===== src/rtl/alu_seq.sv =====
// alu_seq: registered, handshaked ALU.
// Single-cycle opcodes complete from IDLE with a one-cycle done pulse.
// MUL (shift-add) and DIV (restoring) each run N iterations in ITER.
module alu_seq #(
  parameter int N = 32
) (
  input  logic         clk,
  input  logic         rst,
  input  logic         start,
  input  logic [4:0]   alu_ctrl,
  input  logic [N-1:0] src_A,
  input  logic [N-1:0] src_B,
  output logic         busy,
  output logic         done,
  output logic [N-1:0] alu_result,
  output logic [3:0]   alu_flags
);

  localparam int CNT_W = $clog2(N) + 1;
  localparam logic [CNT_W-1:0] LAST_ITER = CNT_W'(N - 1);

  localparam logic [4:0] OP_ADD  = 5'd1;
  localparam logic [4:0] OP_SUB  = 5'd2;
  localparam logic [4:0] OP_MUL  = 5'd3;
  localparam logic [4:0] OP_MOVE = 5'd4;
  localparam logic [4:0] OP_DIV  = 5'd5;
  localparam logic [4:0] OP_AND  = 5'd9;
  localparam logic [4:0] OP_OR   = 5'd10;
  localparam logic [4:0] OP_XOR  = 5'd11;
  localparam logic [4:0] OP_NOT  = 5'd12;
  localparam logic [4:0] OP_LDR  = 5'd17;
  localparam logic [4:0] OP_STR  = 5'd19;

  typedef enum logic {IDLE, ITER} state_t;

  state_t           state_q, state_d;
  logic             is_div_q, is_div_d;
  logic [CNT_W-1:0] cnt_q, cnt_d;
  // MUL: opa = shifted multiplicand, opb = shifted multiplier, acc = product.
  // DIV: opa = dividend shifting out / quotient shifting in, opb = divisor,
  //      acc = partial remainder (always < divisor, so N bits suffice).
  logic [N-1:0]     opa_q, opa_d;
  logic [N-1:0]     opb_q, opb_d;
  logic [N-1:0]     acc_q, acc_d;
  logic             done_q, done_d;
  logic [N-1:0]     result_q, result_d;
  logic [3:0]       flags_q, flags_d;

  // Single-cycle datapath terms.
  logic [N:0]       add_ext;
  logic [N-1:0]     add_res;
  logic [N-1:0]     sub_res;
  logic             add_v;
  logic             sub_v;

  // Iteration datapath terms.
  logic [N-1:0]     mul_acc_next;
  logic [N:0]       div_shifted;
  logic             div_ge;
  logic [N-1:0]     div_rem_next;
  logic [N-1:0]     div_quo_next;
  logic [N-1:0]     iter_res;

  assign add_ext = {1'b0, src_A} + {1'b0, src_B};
  assign add_res = add_ext[N-1:0];
  assign sub_res = src_A - src_B;
  assign add_v   = (src_A[N-1] == src_B[N-1]) && (add_res[N-1] != src_A[N-1]);
  assign sub_v   = (src_A[N-1] != src_B[N-1]) && (sub_res[N-1] != src_A[N-1]);

  assign mul_acc_next = acc_q + (opb_q[0] ? opa_q : '0);
  assign div_shifted  = {acc_q, opa_q[N-1]};
  assign div_ge       = (div_shifted >= {1'b0, opb_q});
  // The true difference is below the divisor, so modular N-bit math is exact.
  assign div_rem_next = div_ge ? (div_shifted[N-1:0] - opb_q) : div_shifted[N-1:0];
  assign div_quo_next = {opa_q[N-2:0], div_ge};
  assign iter_res     = is_div_q ? div_quo_next : mul_acc_next;

  assign busy       = (state_q == ITER);
  assign done       = done_q;
  assign alu_result = result_q;
  assign alu_flags  = flags_q;

  // Next-state, iteration step and result/flag selection.
  always_comb begin
    state_d  = state_q;
    is_div_d = is_div_q;
    cnt_d    = cnt_q;
    opa_d    = opa_q;
    opb_d    = opb_q;
    acc_d    = acc_q;
    done_d   = 1'b0;
    result_d = result_q;
    flags_d  = flags_q;

    case (state_q)
      IDLE: begin
        if (start) begin
          case (alu_ctrl)
            OP_MUL, OP_DIV: begin
              state_d  = ITER;
              is_div_d = (alu_ctrl == OP_DIV);
              cnt_d    = '0;
              opa_d    = src_A;
              opb_d    = src_B;
              acc_d    = '0;
            end
            OP_ADD: begin
              done_d   = 1'b1;
              result_d = add_res;
              flags_d  = {add_res == '0, add_res[N-1], add_ext[N], add_v};
            end
            OP_SUB: begin
              done_d   = 1'b1;
              result_d = sub_res;
              flags_d  = {sub_res == '0, sub_res[N-1], src_A >= src_B, sub_v};
            end
            OP_MOVE: begin
              done_d   = 1'b1;
              result_d = src_A;
              flags_d  = {src_A == '0, src_A[N-1], 2'b00};
            end
            OP_AND: begin
              done_d   = 1'b1;
              result_d = src_A & src_B;
              flags_d  = {(src_A & src_B) == '0, src_A[N-1] & src_B[N-1], 2'b00};
            end
            OP_OR: begin
              done_d   = 1'b1;
              result_d = src_A | src_B;
              flags_d  = {(src_A | src_B) == '0, src_A[N-1] | src_B[N-1], 2'b00};
            end
            OP_XOR: begin
              done_d   = 1'b1;
              result_d = src_A ^ src_B;
              flags_d  = {(src_A ^ src_B) == '0, src_A[N-1] ^ src_B[N-1], 2'b00};
            end
            OP_NOT: begin
              done_d   = 1'b1;
              result_d = ~src_A;
              flags_d  = {src_A == '1, ~src_A[N-1], 2'b00};
            end
            // Address and jump-target ops leave the flags untouched.
            OP_LDR, OP_STR: begin
              done_d   = 1'b1;
              result_d = add_res;
            end
            5'd25, 5'd26, 5'd27, 5'd28, 5'd29, 5'd30: begin
              done_d   = 1'b1;
              result_d = src_A;
            end
            default: begin
              done_d   = 1'b1;
              result_d = '0;
              flags_d  = 4'b1000;
            end
          endcase
        end
      end

      ITER: begin
        cnt_d = cnt_q + 1'b1;
        if (is_div_q) begin
          acc_d = div_rem_next;
          opa_d = div_quo_next;
        end else begin
          acc_d = mul_acc_next;
          opa_d = {opa_q[N-2:0], 1'b0};
          opb_d = {1'b0, opb_q[N-1:1]};
        end
        if (cnt_q == LAST_ITER) begin
          state_d  = IDLE;
          done_d   = 1'b1;
          result_d = iter_res;
          // A zero divisor is reported through V; the quotient is all-ones.
          flags_d  = {iter_res == '0, iter_res[N-1], 1'b0,
                      is_div_q && (opb_q == '0)};
        end
      end

      default: state_d = IDLE;
    endcase
  end

  // State and datapath registers with synchronous reset.
  always_ff @(posedge clk) begin
    if (rst) begin
      state_q  <= IDLE;
      is_div_q <= 1'b0;
      cnt_q    <= '0;
      opa_q    <= '0;
      opb_q    <= '0;
      acc_q    <= '0;
      done_q   <= 1'b0;
      result_q <= '0;
      flags_q  <= '0;
    end else begin
      state_q  <= state_d;
      is_div_q <= is_div_d;
      cnt_q    <= cnt_d;
      opa_q    <= opa_d;
      opb_q    <= opb_d;
      acc_q    <= acc_d;
      done_q   <= done_d;
      result_q <= result_d;
      flags_q  <= flags_d;
    end
  end

endmodule


===== config.mk =====
export PLATFORM = ihp-sg13g2
export DESIGN_NAME = alu_seq
export DESIGN_NICKNAME = d
export VERILOG_FILES = /design/src/rtl/alu_seq.sv
export SDC_FILE = /design/constraint.sdc
export NUM_CORES = 1
export LEC_CHECK = 0
export ABC_AREA = 1
export BUFFER_PORTS_ARGS = -buffer_cell sg13g2_buf_1
export CORE_MARGIN = 20
export CORE_UTILIZATION = 55
export CTS_BUF_LIST = sg13g2_buf_16
export CTS_CLUSTER_DIAMETER = 100
export DETAILED_ROUTE_END_ITERATION = 8
export GPL_ROUTABILITY_DRIVEN = 0
export MAX_ROUTING_LAYER = Metal4
export PLACE_DENSITY_LB_ADDON = 0.15
export SYNTH_ARGS = -nofsm -noshare
export SYNTH_HDL_FRONTEND = slang
export SYNTH_SLANG_ARGS = --single-unit

===== constraint.sdc =====
create_clock -name clk -period 3.2 [get_ports clk]
set_input_delay 0.16 -clock clk [delete_from_list [all_inputs] [get_ports clk]]
set_output_delay 0.16 -clock clk [all_outputs]
set_load 0.1 [all_outputs]

### Word-level counts from Yosys, hierarchy flattened

Index checks and enable logic that the tools add are counted.

* bits in registers: 141

* add/sub/neg operators: 5
* bitwise gates (word level): 9
* equality and inequality tests: 29
* muxes and demuxes: 34
* reductions and logical operators: 20
* $lt $le $gt $ge: 2

Operators by type and width (number)
* $mux W32: 13
* $logic_not A32 Y1: 8
* $pmux W32 S2: 4
* $pmux W32 S8: 1
* $sub A32 B32 Y32: 2
* $eq A5 B5 Y1 const B: 8
* $add A32 B32 Y33: 1
* $ge A33 B32 Y1: 1
* $add A32 B32 Y32: 1
* $and A32 B32 Y32: 1
* $eq A32 B32 Y1 const B: 1
* $ge A32 B32 Y1: 1
* $not A32 Y32: 1
* $or A32 B32 Y32: 1
* $pmux W4 S8: 1
* $xor A32 B32 Y32: 1
* $eq A5 B4 Y1 const B: 4
* $mux W6: 2
* $pmux W6 S2: 1
* $reduce_and A3 Y1: 4
* $eq A5 B2 Y1 const B: 2
* $eq A5 B3 Y1 const B: 2
* $reduce_or A10 Y1: 1
* $mux W4: 2
* 19 further kinds: 35

### Longest topological paths before layout

* depth in word-level cells: 6
* mapped depth: 45

### Least setup slack after synthesis

No wires, ideal clock.

* path kind: reg2reg
* start point: reg acc_q[0]
* end point: reg acc_q[3]
* clock period less this slack: 2779 ps
* slack: 421 ps
* arrival: 2654 ps
* data required time: 3076 ps
* cell stages (with the launch flop): 43
* cell sequence: dfrbpq_1 > inv_8 > nor2_1 > a21oi_2 > nor2_2 > nor2_2 > nand2_2 > nand3_1 > nand2_2 > nand2_1 > nand2_2 > nand2b_1 > a22oi_1 > nand2b_1 > nand2_2 > nand3_1 > nand2_2 > nand3_1 > [7 not listed] > nand2_1 > nand2_2 > nand2_2 > nand2_2 > nand2_1 > nand2_2 > nand3_1 > nand2_2 > nand2b_1 > buf_8 > nand2_2 > buf_8 > buf_8 > nand2_1 > nand2_1 > nor2_2 > o21ai_1 > a21oi_1

* longest elaborated chain between the ends: 4
* elaborated cells on any way between the ends: 6

RTL lines
* start, declared: line 44 `logic [N-1:0] acc_q, acc_d;`
* start signal, assigned: line 192 `acc_q <= '0;`
* start signal, assigned: line 202 `acc_q <= acc_d;`
* $sub A32 B32 Y32 / $ge A33 B32 Y1 (equally long branches): line 74, 72
* $mux W32: line 74 `assign div_rem_next = div_ge ? (div_shifted[N-1:0] - opb_q) : div_shifted[N-1:0];`
* $mux W32 (*): line 162 `if (is_div_q) begin`
* $pmux W32 S2 (*): line 95 `case (state_q)`

Every way passes the cells marked *; elsewhere a longest branch is shown, timed or not.
A chain may end at the register's enable or synchronous reset.

### Final worst setup path

* start point: reg opb_q[0]
* end point: reg flags_q[3], in the netlist alu_flags[3]

* longest elaborated chain between the ends: 6
* elaborated cells on any way between the ends: 7

RTL lines
* start, declared: line 43 `logic [N-1:0] opb_q, opb_d;`
* start signal, assigned: line 201 `opb_q <= opb_d;`
* $mux W32: line 70 `assign mul_acc_next = acc_q + (opb_q[0] ? opa_q : '0);`
* $add A32 B32 Y32: line 70
* $mux W32 (*): line 76 `assign iter_res = is_div_q ? div_quo_next : mul_acc_next;`
* $logic_not A32 Y1 (*): line 175 `flags_d = {iter_res == '0, iter_res[N-1], 1'b0,`
* $mux W4 (*): line 170 `if (cnt_q == LAST_ITER) begin`
* $pmux W4 S2 (*): line 95
* end signal, assigned: line 205 `flags_q <= flags_d;`
* end, declared: line 47 `logic [3:0] flags_q, flags_d;`

Every way passes the cells marked *; elsewhere a longest branch is shown, timed or not. The select of a mux whose other input is x is not followed.

==> flow_metrics.tcl <==
set metrics [dict create \
    clock-sinks 141 \
    synth_ff_type "dfrbpq_1" \
    die_area_sq_um 73600 \
    tightest_slew_ps 601 \
    num_io_pins 110 \
    grt_max_degree 17 \
    drt_first_pass_iters 5 \
    static-leakage-power_nw 1380 \
    synth_comb_area_leader "simple AND/OR/NAND/NOR gates" \
    drv_cap 0 \
    ys_top_cells_by_count "nand2_1, inv_1, a21oi_1" \
    synth-compound-area-share_pct 19.3 \
    violations "fanout limit, setup timing" \
    dp_cells 2847 \
    grt_usage_pct 19.5 \
    vias 18600 \
    hold_viol_final 0 \
    numCtsBuffers 49 \
    cpLargestDelayFamily "simple AND/OR/NAND/NOR gates" \
    hold_path_class "input port to flip-flop" \
    start_kind "flip-flop" \
    postRouteAntennaNets 0 \
    syn_area_per_cell_sq_um 11.3 \
    cp_slowest_cell "dfrbpq_2" \
    worst-setup-path-type "flip-flop to flip-flop" \
    stdcell_count 2952 \
    tap_cells 0 \
    grt-ovfl-total 0 \
    fillers 2990 \
    synth_top_cell_by_area "dfrbpq_1" \
    die_x_um 271 \
    status "finished with violations" \
    synth_seq_area_share_pct 23.5 \
    cp_num_buf_inv 6 \
    coreArea_sq_um 52400 \
    area_growth_syn_to_layout_pct 11.0 \
    rows 60 \
    critical_path_arrival_ps 3400 \
    ys_ff_latch 141 \
    postPlaceCellArea_sq_um 29800 \
    start_util_pct 56.2 \
    rsz0062_at_grt "yes" \
    setup_slack_ps -28.8 \
    drt_iter0_markers 1397 \
    antenna_found_initial 0 \
    drive_above_1_share_pct 11.4 \
    worstSetupEndpointType "flip-flop" \
    synthMuxAreaShare_pct 0 \
    path_clk_slew_ps 20 \
    finalNetCount 3013 \
    cts_tree "done" \
    synthSimpleGateAreaFrac_pct 37.6 \
    synth_warnings 1 \
    cellPowerDensity_nw_per_um2 209 \
    drc 0 \
    insertion_delay_ps 290 \
    wl_metal3_um 38100 \
    setup_viol 1 \
    report.final.slew_viol_count 0 \
    synth_top_area_share_pct 23.5 \
    avgRoutedWirePerCell_um 27.3 \
    h-tree-depth 5 \
    clockBufferDepth 3 \
    max_freq_ghz 0.310 \
    ir_worst_vdd_mv 8.17 \
    synth_xor_area_share_pct 3.16 \
    yosysMostFrequentCell "nand2_1" \
    synth_area_sq_um 29400 \
    path_max_fanout 6 \
    grt_first_pass_wirelength_um 121000 \
    finalCritPeriodShare_pct 101 \
    relSlewSlack_pct 76.0 \
    reg2reg_setup_slack_ps -30 \
    finalPower_mw 6.84 \
    synthCells 2612 \
    wl_metal4_um 6600 \
    grt_pass1_vias 17500 \
    viasPerCell 6.30 \
    dp_hpwl_um 65800 \
    drt-total-wl_um 80500 \
    max_stage_delay_ps 210 \
    cpMostUsedCell "nor2_2" \
    die_h_um 271 \
    place_ws_ps -34.1 \
    final.min_clock_period_ps 3230 \
    cp.required_ps 3370 \
    metal2Wirelength_um 35800 \
    fin_area_sq_um 32700 \
    port_buffers 109 \
    diodes 0 \
    root_buffer "buf_16" \
    fanout_violations 1 \
    netlist-cell-type-count 40 \
    cts_hold_buf 0 \
    ys_top_cells_by_area "dfrbpq_1, nand2_1, a21oi_1" \
    skew_ps 11.0 \
]
## metal layers
layer,track usage [%],vias up,share of wire (%)
Metal4,0.711,0,8.2
Metal5,-,-,0
Metal1,-,9154,-
Metal2,32.7,8438,44
Metal3,23.9,1005,47
## sequential cells by signal, indices dropped and copies added, names as in the netlist
register	flops
acc_q	32
alu_flags	4
cnt_q	6
done	1
is_div_q	1
opa_q	32
alu_result	32
busy	1
opb_q	32
## worst reg2reg max path, delay by kind of cell (launching register included)
family | cells | stage delay, ps
buffers and inverters | 6 | 420
and+or+nand+nor | 27 | 2360
AOI/OAI and AO/OA | 2 | 140
DFF | 1 | 210
## metrics by stage
step,TNS [ps],utilization [%],hold slack [ps]
6_report,-28.8,62.4,145
4_1_cts,0,61.4,123
5_1_grt,-4720,62.4,138
3_3_place_gp,0,56.9,281
2_1_floorplan,0,-,269
3_5_place_dp,-34.1,56.9,288
## final timing paths
check / startpoint / endpoint / cells past startpoint
max: opb_q[0] / alu_flags[3] / 35
max reg2reg: opb_q[0] / alu_flags[3] / 35
min: rst / alu_result[10] / 2
min reg2reg: cnt_q[4] / cnt_q[4] / 2
## timing repair
item / 4_1_cts / 5_1_grt
pin swaps: 1 / 39
gates resized for setup: 2 / 58
setup endpoints to repair: 2 / 43
setup buffers: 2 / 41
## area by class of cell
cell class	instances	area [sq um]	share of cell area [%]
inverters	313	1860	5.69
tie cells	141	1020	3.13
multi-input cells	1944	17900	54.6
repair buffers	351	2730	8.37
clock inverters	13	70.8	0.217
flip-flops and latches	141	6920	21.2
clock buffers	49	2220	6.80
## layout by cell type, fill, tap and decap left out, drive strengths merged, types with 8 or more instances in the layout
cell type / synthesis / final
nand4: 33 / 33
nand2b: 64 / 64
nand2: 583 / 583
tiehi: 1 / 141
inv: 313 / 326
nor4: 32 / 32
and3: 13 / 13
nor2b: 44 / 44
o21ai: 195 / 195
xnor2: 51 / 51
buf: 210 / 400
dfrbpq: 141 / 141
nand3: 185 / 185
and2: 9 / 9
nor3: 45 / 45
a21oi: 286 / 286
nor2: 285 / 285
xor2: 13 / 13
a221oi: 46 / 46
a22oi: 44 / 44
a21o: 8 / 8
## power breakdown
part	internal, mW	total, mW	switching (mW)
Combinational	0.416	1.26	0.844
Clock	2.23	3.06	0.832
Sequential	2.48	2.52	0.0398
## kinds of logic (layout without fill, tap and decap cells)
| family | count (synthesis) | after routing |
|---|---|---|
| other | 1 | 141 |
| and+or+nand+nor | 1301 | 1301 |
| xor gates and xnor gates | 64 | 64 |
| DFF | 141 | 141 |
| AOI/OAI and AO/OA | 579 | 579 |
| buffers and inverters | 526 | 726 |
Power figures use the tool's default switching activity.
